`src/rtl/memory_cycle.sv`:
```
// rtl/memory_cycle.sv - MEM stage: data-memory handshake, store lane placement, load extension, MEM/WB register
module memory_cycle (
  input  logic        clk,
  input  logic        rst,
  input  logic        RegWriteM,
  input  logic        MemWriteM,
  input  logic        MemReadM,
  input  logic [1:0]  ResultSrcM,
  input  logic [4:0]  RD_M,
  input  logic [31:0] ALU_ResultM,
  input  logic [31:0] WriteDataM,
  input  logic [3:0]  dmem_mask_M,
  input  logic [31:0] PCPlus4M,
  input  logic [31:0] InstrM,
  input  logic [31:0] PC_M,
  input  logic        ValidM,
  input  logic        StallExt,
  output logic        dmem_req,
  output logic        dmem_we,
  output logic [31:0] dmem_addr,
  output logic [3:0]  dmem_be,
  output logic [31:0] dmem_wdata,
  input  logic [31:0] dmem_rdata,
  input  logic        dmem_ack,
  output logic        StallM,
  output logic        RegWriteW,
  output logic [1:0]  ResultSrcW,
  output logic [4:0]  RD_W,
  output logic [31:0] ALU_ResultW,
  output logic [31:0] ReadDataW,
  output logic [31:0] PCPlus4W,
  output logic [31:0] InstrW,
  output logic [31:0] PC_W,
  output logic        ValidW,
  output logic        MisalignW
);

  typedef enum logic [1:0] {IDLE, WAIT, DONE} state_t;

  typedef struct packed {
    logic        reg_write;
    logic [1:0]  result_src;
    logic [4:0]  rd;
    logic [31:0] alu_result;
    logic [31:0] read_data;
    logic [31:0] pc_plus4;
    logic [31:0] instr;
    logic [31:0] pc;
    logic        valid;
    logic        misalign;
  } wb_t;

  state_t      state_q, state_d;
  logic [31:0] buf_q, buf_d;
  wb_t         wb_q, wb_d;

  logic [2:0]  funct3;
  logic        memop, misalign, pending, advance;
  logic [31:0] load_word, lane, load_data;

  always_comb begin
    funct3   = InstrM[14:12];
    memop    = ValidM & (MemReadM | MemWriteM);
    misalign = memop & (((funct3[1:0] == 2'b01) & ALU_ResultM[0]) |
                        ((funct3[1:0] == 2'b10) & (ALU_ResultM[1:0] != 2'b00)));
    // Gating with rst keeps the request and stall quiet for the whole reset pulse.
    pending  = memop & ~misalign & (state_q != DONE) & rst;
    StallM   = pending & ~dmem_ack;
    advance  = ~StallM & ~StallExt;

    dmem_req   = pending;
    dmem_we    = MemWriteM;
    dmem_addr  = {ALU_ResultM[31:2], 2'b00};
    dmem_be    = dmem_mask_M;
    dmem_wdata = (funct3[1:0] == 2'b10) ? WriteDataM
                                        : (WriteDataM << {ALU_ResultM[1:0], 3'b000});

    load_word = (state_q == DONE) ? buf_q : dmem_rdata;
    lane      = load_word >> {ALU_ResultM[1:0], 3'b000};
    case (funct3)
      3'b000:  load_data = {{24{lane[7]}}, lane[7:0]};
      3'b001:  load_data = {{16{lane[15]}}, lane[15:0]};
      3'b100:  load_data = {24'h0, lane[7:0]};
      3'b101:  load_data = {16'h0, lane[15:0]};
      default: load_data = load_word;
    endcase
    if (!(memop & MemReadM & ~misalign)) load_data = 32'h0;
  end

  always_comb begin
    state_d = state_q;
    buf_d   = buf_q;
    // Ack under an external stall: park the data so the access is never repeated.
    if (pending & dmem_ack & StallExt) begin
      state_d = DONE;
      buf_d   = dmem_rdata;
    end else begin
      case (state_q)
        IDLE:    if (pending & ~dmem_ack) state_d = WAIT;
        WAIT:    if (dmem_ack & ~StallExt) state_d = IDLE;
        DONE:    if (~StallExt) state_d = IDLE;
        default: state_d = IDLE;
      endcase
    end

    wb_d = '0;
    if (advance) begin
      wb_d.reg_write  = RegWriteM & ~misalign;
      wb_d.result_src = ResultSrcM;
      wb_d.rd         = RD_M;
      wb_d.alu_result = ALU_ResultM;
      wb_d.read_data  = load_data;
      wb_d.pc_plus4   = PCPlus4M;
      wb_d.instr      = InstrM;
      wb_d.pc         = PC_M;
      wb_d.valid      = ValidM;
      wb_d.misalign   = misalign;
    end
  end

  always_ff @(posedge clk or negedge rst) begin
    if (!rst) begin
      state_q <= IDLE;
      buf_q   <= '0;
      wb_q    <= '0;
    end else begin
      state_q <= state_d;
      buf_q   <= buf_d;
      wb_q    <= wb_d;
    end
  end

  assign RegWriteW   = wb_q.reg_write;
  assign ResultSrcW  = wb_q.result_src;
  assign RD_W        = wb_q.rd;
  assign ALU_ResultW = wb_q.alu_result;
  assign ReadDataW   = wb_q.read_data;
  assign PCPlus4W    = wb_q.pc_plus4;
  assign InstrW      = wb_q.instr;
  assign PC_W        = wb_q.pc;
  assign ValidW      = wb_q.valid;
  assign MisalignW   = wb_q.misalign;

endmodule

```
`config.mk`:
```
export PLATFORM = asap7
export DESIGN_NAME = memory_cycle
export DESIGN_NICKNAME = d
export VERILOG_FILES = /design/src/rtl/memory_cycle.sv
export SDC_FILE = /design/constraint.sdc
export NUM_CORES = 1
export LEC_CHECK = 0
export ABC_CLOCK_PERIOD_IN_PS = 601
export BUFFER_PORTS_ARGS = -buffer_cell BUFx4_ASAP7_75t_R
export CAP_MARGIN = 20
export CORE_ASPECT_RATIO = 0.7
export CORE_MARGIN = 0.75
export CORE_UTILIZATION = 50
export CORNER = BC
export CTS_BUF_LIST = BUFx16f_ASAP7_75t_R
export CTS_CLUSTER_DIAMETER = 5
export DETAILED_ROUTE_END_ITERATION = 8
export GPL_ROUTABILITY_DRIVEN = 0
export MAX_ROUTING_LAYER = M5
export PLACE_DENSITY_LB_ADDON = 0.08
export SETUP_SLACK_MARGIN = 15.0
export SLEW_MARGIN = 10
export SYNTH_ARGS = -nofsm -noshare
export SYNTH_HDL_FRONTEND = slang
export SYNTH_SLANG_ARGS = --single-unit
```
`constraint.sdc`:
```
# times in ps, capacitances in fF
create_clock -name clk -period 601 [get_ports clk]
set_input_delay 30.05 -clock clk [delete_from_list [all_inputs] [get_ports clk]]
set_output_delay 30.05 -clock clk [all_outputs]
set_load 0.5 [all_outputs]
```
# After elaboration in Yosys (flattened, before gate mapping)
# Cells that the tools add are included.
[op_classes]
eq_ne = 11
shift = 2
muxes = 10
n_bitwise = 21
n_reduce_logical = 4
[ops]
columns = ["op", "count"]
rows = [
  ["170-bit 2-to-1 mux", 1],
  ["32-bit case mux with 4 select lines", 1],
  ["32-bit 2-to-1 mux", 3],
  ["32-bit by 5-bit left shift with 32-bit output", 1],
  ["32-bit by 5-bit right shift with 16-bit output", 1],
  ["1-bit AND", 15],
  ["2-bit 2-to-1 mux", 4],
  ["3-bit equality test, second input constant", 2],
  ["3-bit inequality test, second input constant", 2],
  ["2-bit case mux with 3 select lines", 1],
  ["2-bit by 1-bit equality test with 1-bit output, second input constant", 2],
  ["2-bit equality test, second input constant", 2],
  ["1-bit NOT", 4],
  ["3-bit by 1-bit equality test with 1-bit output, second input constant", 1],
  ["3-bit zero test", 1],
  ["3-bit by 2-bit inequality test with 1-bit output, second input constant", 1],
  ["3-bit AND reduction", 1],
  ["2-bit zero test", 1],
  ["2-bit inequality test, second input constant", 1],
  ["1-bit OR", 2],
  ["2-bit nonzero test", 1],
]
[word_totals]
ff_bits = 204
input_bits = 211
output_inout_bits = 241
word_cells = 60

# Logic depth before layout (Yosys ltp)
# Gate-level depths: netlist (run 1).
[depth]
ltp_word = 12
ltp_mapped = 10
ltp_nobuf = 6

# Worst setup path before layout (run 1)
# No wires, ideal clock.
[synth_timing]
path_kind = "register to register"
startpoint = "reg state_q[1]"
endpoint = "reg wb_q, in the netlist ReadDataW[19]"
setup_ps = 5.2
arrival_time_ps = 207.6
required_time_ps = 595.8
slack_ps = 388.3
stages_incl_launch_ff = 10
path_buffers = 3
period_less_slack_ps = 212.7
path_cell_list = "DFFASRHQNx1 -> BUFx6f -> INVx4 -> BUFx12f -> AND3x2 -> OA211x2 -> OR4x1 -> AO32x2 -> BUFx6f -> OA21x2"
[synth_rtl]
columns = ["item", "line_no", "text"]
rows = [
  ["start, declared", "53", "state_t state_q, state_d;"],
  ["start signal, assigned", "127", "state_q <= state_d;"],
  ["end signal, assigned", "129", "wb_q <= wb_d;"],
  ["end, declared", "55", "wb_t wb_q, wb_d;"],
]

==> results of run 1 <==
==> metrics by stage <==
step / std cells / hold slack, ps / setup WS, ps / utilization (%)
finish: 2048 / 2.21 / 216 / 79.6
global route: 2048 / 0.842 / 206 / 79.6
CTS: 2047 / 0.377 / 229 / 79.6
detailed placement: 1671 / 42.9 / 234 / 67.2
global placement: 1671 / 42.3 / 234 / 67.2
floorplan: 1211 / 13.1 / 388 / -
==> sequential cells by signal, indices dropped and copies added (netlist names) <==
register     count
ResultSrcW       2
ReadDataW       32
InstrW          32
buf_q           32
MisalignW        1
RegWriteW        1
RD_W             5
PCPlus4W        32
state_q          2
PC_W            32
ALU_ResultW     32
ValidW           1
==> critical path, delay by kind of cell, from the launching register on <==
| kind | cells | cell delay [ps] |
|---|---|---|
| and+or+nand+nor | 3 | 85 |
| AOI/OAI and AO/OA | 1 | 80 |
| buffers and inverters | 2 | 86 |
| DFF | 1 | 96 |
==> worst paths after layout <==
path | cells after the start | slack, ps | endpoint | start
max reg2reg | 6 | 216 | ALU_ResultW[15] | state_q[1]
min in group asynchronous | 3 | 17 | ALU_ResultW[25] | rst
min reg2reg | 2 | 52 | buf_q[31] | buf_q[31]
max | 6 | 216 | ALU_ResultW[15] | state_q[1]
max in group asynchronous | 3 | 519 | InstrW[2] | rst
min | 3 | 2 | buf_q[24] | dmem_rdata[24]
==> routing by layer <==
metal / vias up / global-route usage, % / part of all wire, %
M4: 326 / 5.97 / 14
M6: 0 / - / 0
M3: 1206 / 29.8 / 47
M2: 6821 / 33.1 / 32
M7: - / - / 0
M1: 4734 / - / -
M5: 0 / 5.16 / 6.7
==> power breakdown <==
group          internal (W)  switching (W)
combinational      0.000228       0.000148
sequential         0.000420      0.0000283
clock              0.000456       0.000300
total               0.00110       0.000476
==> kinds of logic after synthesis <==
kind of cell    share of synthesized area, %
flops                                   50.6
buf+inv                                 12.7
other cells                           0.0573
simple gates                            21.5
compound gates                          15.1
==> cell type report <==
| class | count | area (µm²) | area share, % |
|---|---|---|---|
| Timing Repair Buffer | 774 | 69.5 | 29.3 |
| Tie cell | 206 | 9.01 | 3.79 |
| Inverter | 206 | 9.08 | 3.82 |
| Clock buffer | 28 | 8.98 | 3.78 |
| Sequential cell | 204 | 77.3 | 32.6 |
| Tap cell | 106 | 3.09 | 1.30 |
| Clock inverter | 24 | 4.40 | 1.85 |
| Multi-Input combinational cell | 500 | 56.1 | 23.6 |
==> placed cells by master (no fill, tap or decap), drive strengths merged <==
cell type / Yosys / routed
OR2: 8 / 8
INV: 206 / 221
AO222: 8 / 8
DFFASRHQN: 204 / 204
CKINVDC: 0 / 9
NOR3: 5 / 5
AOI21: 14 / 14
OA21: 52 / 52
OAI21: 14 / 14
AND5: 2 / 2
AO32: 17 / 17
AOI22: 1 / 1
TIELO: 1 / 2
OR3: 6 / 6
AND2: 173 / 173
AND4: 2 / 2
OA211: 30 / 30
OR4: 4 / 4
TIEHI: 1 / 204
NAND2: 10 / 10
BUF: 95 / 802
AO21: 80 / 80
AO22: 1 / 1
AOI211: 2 / 2
AND3: 36 / 36
NOR2: 35 / 35
==> repair_timing <==
item | in CTS | in global routing
hold endpoints to repair | 199 | 1
resized for setup | 0 | 0
hold buffers | 324 | 1
setup buffers | 0 | 0
==> results.ini, run 1 <==
[grt]
grt_start_max_net_pins=112
grt_pass1_vias=12300
grt_pass1_wl_um=6880
grt-ovfl-total=0
grt_usage_pct=19.5

[sta]
grt_setup_unrepaired=false
setup_tns_ps=0
relSlewSlack_pct=23.6
finalCritPeriodShare_pct=64.0
setup_viol=0
drv_slew=0
finalCriticalPeriod_ps=385
fmax_mhz=2600
finClkSkew_ps=6.54
hold_viol_final=0
tightest_slew_ps=244

[worst_setup_path]
crit_path_cell_trace=INVx4 > AND2x2 > OR4x1 > OA21x2 > BUFx3 > AND2x4
crit_path_end_kind=flop
critical_path.max_fanout=47
path_class=flop to flop
cp.required_ps=653
worst_setup_path_start_kind=flop
max_stage_delay_ps=96
critical_path.slowest_cell=DFFASRHQNx1
cp.arrival_ps=437

[logic_synthesis]
ys_dominant_reg_cell=DFFASRHQNx1
ys_seq_area_share_pct=50.6
synthTopCellsByCount=DFFASRHQNx1, INVx1, AND2x4, AO21x1, BUFx2
synth.most_common_cell=DFFASRHQNx1
netlist_area_um2=153
yosysWarnings=1
synthArstFlopShare_pct=100
yosysUniqueCellTypes=34
synthCells=1007
ys_seq_elements=204
synth_top_area_share_pct=50.6
synth_top_area_cell=DFFASRHQNx1
syn_avg_cell_area_um2=0.152
synth_area_leaders=DFFASRHQNx1, AND2x4, INVx1

[power]
ir_drop_uv=3500
power_w=0.00158
leakagePower_nw=135
powerDensity_nw_per_um2=6650

[flow_run]
drv_cap=0

[routing]
wl_per_cell_um=2.22
drtIter0Drc=272
m4WireLength_um=631
m2_length_um=1480
vias=13100
drc=0
drt_pass1_iterations=4
drt-total-wl_um=4550
wl_m3_um=2140
drtAntennaViolNets=0
viasPerCell=6.39

[cells_and_area]
n_fill_cell=1247
antenna_cells=0
final_nets=2131
final_area_um2=238
drive_gt1_share_pct=56.8
areaGrowthSynthToFinish_pct=55.6

[clock_tree]
cts-buffers-inserted=28
clock_latency_ps=62
cts-root-buf=BUFx16f
tritoncts=built
clk_pin_slew_ps=9
htreeDepth=1
cts_buffer_depth=3
clock_sinks=204

[floorplanning]
start_util_pct=51.2
die_y_um=16.1
dieArea_um2=361
dieWidth_um=22.4
core-area_um2=298
ioPinCount=452
fp-row-count=53

[place]
hpwl_um=2970
portBuffers=441
placedInstanceArea_um2=200

[hold_path]
worst_hold_path_type=input pin to flop

[outcome]
status=finished, final reports clean

No activity file was read; power rests on OpenSTA's default activity.
==> inputs of run 2 (changes only) <==
--- a/config.mk
+++ b/config.mk
@@ -5,12 +5,12 @@
 export SDC_FILE = /design/constraint.sdc
 export NUM_CORES = 1
 export LEC_CHECK = 0
-export ABC_CLOCK_PERIOD_IN_PS = 601
+export ABC_CLOCK_PERIOD_IN_PS = 320
 export BUFFER_PORTS_ARGS = -buffer_cell BUFx4_ASAP7_75t_R
 export CAP_MARGIN = 20
 export CORE_ASPECT_RATIO = 0.7
 export CORE_MARGIN = 0.75
-export CORE_UTILIZATION = 50
+export CORE_UTILIZATION = 46
 export CORNER = BC
 export CTS_BUF_LIST = BUFx16f_ASAP7_75t_R
 export CTS_CLUSTER_DIAMETER = 5
==> constraint.sdc (replaced) <==
# times in ps, capacitances in fF
create_clock -name clk -period 320 [get_ports clk]
set_input_delay 16 -clock clk [delete_from_list [all_inputs] [get_ports clk]]
set_output_delay 16 -clock clk [all_outputs]
set_load 0.5 [all_outputs]
==> run 2 against run 1 <==
The flow now finishes with violations (max-slew violations). Power grew 91%. Cell count grew 9.1%. Flip-flop and latch count is the same. Hold slack lost 1.1 ps. Utilization shrank 3.6 points. Global-route usage shrank 2.0 points. Critical endpoint is now InstrW[11]. Wire length grew 3.7%.
==> results.ini, run 2 (synthesized netlist as in run 1, its figures left out) <==
[sta]
finClkSkew_ps=6.48  ; -0.0601 ps
grt_setup_unrepaired=false
tightest_slew_ps=327  ; +82.8 ps
finalCriticalPeriod_ps=273  ; -112 ps
finalCritPeriodShare_pct=85.3  ; +21 points
drv_slew=21  ; +21
relSlewSlack_pct=-2.26  ; -26 points
hold_viol_final=0  ; unchanged
fmax_mhz=3660  ; +41%
setup_viol=0  ; unchanged
setup_tns_ps=0  ; unchanged

[floorplanning]
die_y_um=16.7  ; +3.9%
fp-row-count=56  ; +5.7%
core-area_um2=329  ; +10%
dieArea_um2=390  ; +8.0%
dieWidth_um=23.3  ; +4.0%
ioPinCount=452  ; unchanged
start_util_pct=46.4  ; -4.8 points

[grt]
grt_pass1_vias=12300  ; +0.52%
grt_usage_pct=17.6  ; -2.0 points
grt_pass1_wl_um=6680  ; -3.0%
grt-ovfl-total=0  ; unchanged
grt_start_max_net_pins=105  ; -6.3%

[clock_tree]
tritoncts=built
clock_sinks=204  ; unchanged
cts_buffer_depth=3  ; unchanged
clk_pin_slew_ps=8  ; about the same
cts-buffers-inserted=29  ; +3.6%
clock_latency_ps=60  ; -2 ps
cts-root-buf=BUFx16f
postCtsSetupRepairBufs=0  ; unchanged
htreeDepth=1  ; unchanged

[cells_and_area]
post-route-util_pct=76.0  ; -3.6 points
final_nets=2311  ; +8.4%
n_fill_cell=1414  ; +13%
final_cells=2234  ; +9.1%
drive_gt1_share_pct=60.5  ; +3.6 points
layout_commonest_cell=BUFx2
final_cell_mix=BUFx2, BUFx4, DFFASRHQNx1, TIEHIx1, INVx1
antenna_cells=0  ; unchanged
areaGrowthSynthToFinish_pct=63.9

[power]
p_switching_w=0.000878  ; +84%
pwr-share-clk_pct=46.2  ; -1.6 points
leakagePower_nw=143  ; +6.5%
internal_power_w=0.00214  ; +94%
powerDensity_nw_per_um2=12100  ; +82%
pwr-share-seq_pct=27.7  ; -0.6 points
netSwitchingFraction_pct=29.1  ; -1.1 points
pwr-share-comb_pct=26.1  ; +2.3 points
ir_drop_uv=8430  ; +140%

[place]
hpwl_um=3090  ; +4.0%
dpl.cell_count=1689  ; +1.1%
portBuffers=441  ; unchanged

[routing]
viasPerCell=6.20  ; -3.0%
vias=13900  ; +5.9%
drt-total-wl_um=4720  ; +3.7%
drt_pass1_iterations=4  ; unchanged
drtAntennaViolNets=0  ; unchanged
drc=0  ; unchanged
drtIter0Drc=335  ; +23%
wl_per_cell_um=2.11  ; -4.9%

[worst_setup_path]
cp.arrival_ps=327  ; -110 ps
path_class=flop to flop
crit_path_end_kind=flop
worst_setup_path_start_kind=flop
critical_path.max_fanout=30  ; -36%
cp.required_ps=374  ; -279 ps

[outcome]
status=finished, violations left
violations=max-slew violations

[hold_path]
worst_hold_path_type=input pin to asynchronous set/reset pin

[flow_run]
drv_cap=0  ; unchanged

-- run 2: cell count changes in the layout (fill, tap and decap cells not counted), sizes merged --
| cell | before | now |
|---|---|---|
| CKINVDC | 9 | 5 |
| BUF | 802 | 982 |
| INV | 221 | 225 |
-- run 2: worst max-delay path, stage by stage (launching register included) --
cell         delay, ps
DFFASRHQNx1         49
INVx4               19
AND2x2              24
OR4x1               34
OA21x2              49
BUFx6f              36
AND2x4              25
BUFx2               13
-- run 2: layout make-up --
class | instances | area (µm²) | share of cell area [%]
timing repair buffer | 953 | 83.0 | 33.2
clock buffer | 29 | 9.30 | 3.72
multi-input combinational | 500 | 56.1 | 22.4
tie | 206 | 9.01 | 3.60
tap | 112 | 3.27 | 1.31
clock inverter | 24 | 3.12 | 1.25
sequential | 204 | 77.3 | 30.9
inverter | 206 | 9.08 | 3.63
-- run 2: per-stage QoR --
step | instance area [µm²] | setup WS (ps) | hold WS (ps) | total power, W
global route | 250 | 41.9 | -0.00366 | 0.00311
floorplan | 162 | 107 | -0.903 | 0.00122
global placement | 202 | 61.3 | 32.0 | 0.00146
CTS | 240 | 53.9 | -28.0 | 0.00296
detailed placement | 202 | 57.4 | 32.0 | 0.00146
finish | 250 | 47.0 | 1.07 | 0.00302
-- run 2: final timing paths --
path                       slack, ps        from         end  cells after the start
setup reg to reg                  47  state_q[1]  InstrW[11]                      7
min in group clk                   2  InstrM[14]  InstrW[14]                      4
setup / recovery                  47  state_q[1]  InstrW[11]                      7
max in group asynchronous        168         rst     PC_W[6]                      4
hold reg to reg                   52   buf_q[31]   buf_q[31]                      2
hold / removal                     1         rst   buf_q[21]                      3
-- run 2: power groups by stage --
| stage | Clock, W | Sequential [W] | Combinational [W] |
|---|---|---|---|
| final | 0.00140 | 0.000838 | 0.000789 |
| after global routing | 0.00144 | 0.000841 | 0.000821 |
| after CTS | 0.00140 | 0.000837 | 0.000719 |
| after detailed placement | 0 | 0.000847 | 0.000614 |
| after global placement | 0 | 0.000847 | 0.000611 |
| after floorplan | 0 | 0.000841 | 0.000376 |
-- run 2: what timing repair did --
item / CTS / global route
gates resized for setup: 0 / 0
endpoints found under the setup margin: 0 / 0
hold endpoints to repair: 210 / 73
hold buffers: 351 / 141
-- run 2: metal layers --
metal / vias up / GRT usage (%) / wire length (µm)
M7: - / - / 0
M4: 351 / 5.50 / 669
M5: 0 / 4.40 / 269
M2: 7178 / 30.4 / 1550
M6: 0 / - / 0
M3: 1231 / 26.4 / 2240
M1: 5094 / - / -
==> inputs of run 3 (changes only) <==
--- a/config.mk
+++ b/config.mk
@@ -16,6 +16,7 @@
 export CTS_CLUSTER_DIAMETER = 5
 export DETAILED_ROUTE_END_ITERATION = 8
 export GPL_ROUTABILITY_DRIVEN = 0
+export HOLD_SLACK_MARGIN = 5.0
 export MAX_ROUTING_LAYER = M5
 export PLACE_DENSITY_LB_ADDON = 0.08
 export SETUP_SLACK_MARGIN = 15.0
==> constraint.sdc (replaced) <==
# times in ps, capacitances in fF
create_clock -name clk -period 320 [get_ports clk]
set_input_delay 64 -clock clk [delete_from_list [all_inputs] [get_ports clk]]
set_output_delay 64 -clock clk [all_outputs]
set_load 0.5 [all_outputs]
==> run 3 against run 2 <==
The flow now finishes without violations. Highest routed layer unchanged. Maximum frequency shrank 7.1%. Wire length shrank 16%. Non-clock buffer count shrank 490. Critical endpoint is now StallM. Critical path depth shrank 1. Global-route usage shrank 2.1 points.
==> results.ini, run 3 (synthesized netlist as in run 1, its figures left out) <==
[hold_path]
hold_start=PCPlus4M[7]
worst_hold_path_type=input pin to flop

[sta]
setup_ws_ps=26.1  ; -20.9 ps
fmax_mhz=3400  ; -7.1%
tightest_slew_ps=206  ; -121 ps
grt_setup_unrepaired=false
hold_ws_ps=21.8  ; +20.7 ps
hold_viol_final=0  ; unchanged
relSlewSlack_pct=35.6  ; +38 points
finClkSkew_ps=8.01  ; +1.53 ps
drv_slew=0  ; -100%
finalCriticalPeriod_ps=294  ; +20.9 ps
finalCritPeriodShare_pct=91.8  ; +6.5 points
setup_viol=0  ; unchanged
setup_tns_ps=0  ; unchanged

[worst_setup_path]
critPathCapture=StallM
crit_path_end_kind=output port
critical_path.slowest_cell=DFFASRHQNx1
cpMostUsedCell=AND2x2
max_stage_delay_ps=43  ; -6 ps
cp.arrival_ps=230  ; -97 ps
r2r-start=state_q[1]
crit_start=state_q[0]
rr_endpoint=ReadDataW[29]
cp.required_ps=256  ; -118 ps
crit_path_cell_trace=BUFx4f > AND2x2 > OR4x1 > INVx1 > AND2x2 > BUFx4
r2r_cells=7  ; unchanged
critical_path.max_fanout=20  ; -33%
worst_setup_path_start_kind=flop
r2r_slack_ps=58  ; +11 ps
path_class=flop to output port

[clock_tree]
tritoncts=built
clock_latency_ps=59  ; about the same
cts-root-buf=BUFx16f
cts_buffer_depth=3  ; unchanged
cts-buffers-inserted=34  ; +17%
clock_sinks=204  ; unchanged
clk_pin_slew_ps=11  ; +2 ps
htreeDepth=2  ; +1

[cells_and_area]
antenna_cells=0  ; unchanged
final_nets=1827  ; -21%
drive_gt1_share_pct=48.9  ; -12 points
layout_commonest_cell=BUFx4
areaGrowthSynthToFinish_pct=42.6
final_cell_mix=BUFx4, DFFASRHQNx1, TIEHIx1, INVx1, AND2x4

[routing]
drtAntennaViolNets=0  ; unchanged
vias=11300  ; -18%
wl_per_cell_um=2.26  ; +6.9%
viasPerCell=6.46  ; +4.2%
drt_pass1_iterations=6  ; +2
drtIter0Drc=332  ; -0.90%
drt-total-wl_um=3960  ; -16%
drc=0  ; unchanged

[floorplanning]
core-area_um2=329  ; unchanged
dieWidth_um=23.3  ; unchanged
die_y_um=16.7  ; unchanged
start_util_pct=46.4  ; unchanged
ioPinCount=452  ; unchanged
fp-row-count=56  ; unchanged
dieArea_um2=390  ; unchanged

[power]
leakagePower_nw=125  ; -13%
ir_drop_uv=8100  ; -4.0%
powerDensity_nw_per_um2=14400  ; +19%

[grt]
grt-ovfl-total=0  ; unchanged
grt_start_max_net_pins=83  ; -21%
grt_usage_pct=15.5  ; -2.1 points
grt_pass1_vias=10300  ; -17%
grt_pass1_wl_um=5780  ; -13%

[place]
hpwl_um=3000  ; -2.8%
post-place-ws_ps=32.0  ; -25.4 ps
portBuffers=441  ; unchanged

[flow_run]
drv_cap=0  ; unchanged

[outcome]
status=finished, final reports clean

-- run 3: changes by cell type in the layout (fill, tap and decap cells not counted), sizes merged --
cell / delta
INV: +3
BUF: -482
CKINVDC: -1
-- run 3: area by class of cell --
class	count	area, µm²
fillers	1716	111
flip-flops and latches	204	77.3
multi-input cells	500	56.1
clock buffers	37	11.9
well taps	112	3.27
repair buffers	463	48.0
repair inverters	1	0.0583
inverters	206	9.08
tie cells	206	9.01
clock inverters	25	2.99
-- run 3: report_power, final --
group          leakage [nW]  switching [W]  internal, W
clock network          13.7       0.000574      0.00109
logic                  89.3       0.000253     0.000369
registers              22.3      0.0000469     0.000790
-- run 3: worst min path at each step --
stage,cells after the start,slack (ps),endpoint
floorplan,0,47,ALU_ResultW[0]
global placement,2,49,buf_q[31]
detailed placement,2,49,buf_q[31]
CTS,2,18,PCPlus4W[6]
global route,2,19,PCPlus4W[6]
finish,2,22,PCPlus4W[7]
-- run 3: per-stage QoR --
step | util, % | total power [W] | instances | instance area, µm²
2_1_floorplan | - | 0.00122 | 1211 | 162
3_5_place_dp | 61.6 | 0.00146 | 1690 | 203
3_3_place_gp | 61.6 | 0.00146 | 1690 | 203
4_1_cts | 66.1 | 0.00313 | 1752 | 217
6_report | 66.1 | 0.00312 | 1754 | 218
5_1_grt | 66.1 | 0.00320 | 1754 | 218
-- run 3: timing repair --
action,4_1_cts,5_1_grt
hold endpoints to repair,0,0
hold buffers,0,0
endpoints found under the setup margin,0,1
resized for setup,0,1
setup buffers,0,1
-- run 3: critical path: cells and delay by family (launching register included) --
family	cells	cell delay [ps]
DFF	1	43
and+or+nand+nor	3	73
buffers and inverters	3	56
-- run 3: routing by layer --
layer | GRT usage [%] | routed length, µm | part of all wire (%)
M6 | - | 0 | 0
M2 | 27.6 | 1400 | 35
M5 | 5.58 | 326 | 8.2
M7 | - | 0 | 0
M4 | 6.11 | 601 | 15
M3 | 20.5 | 1630 | 41
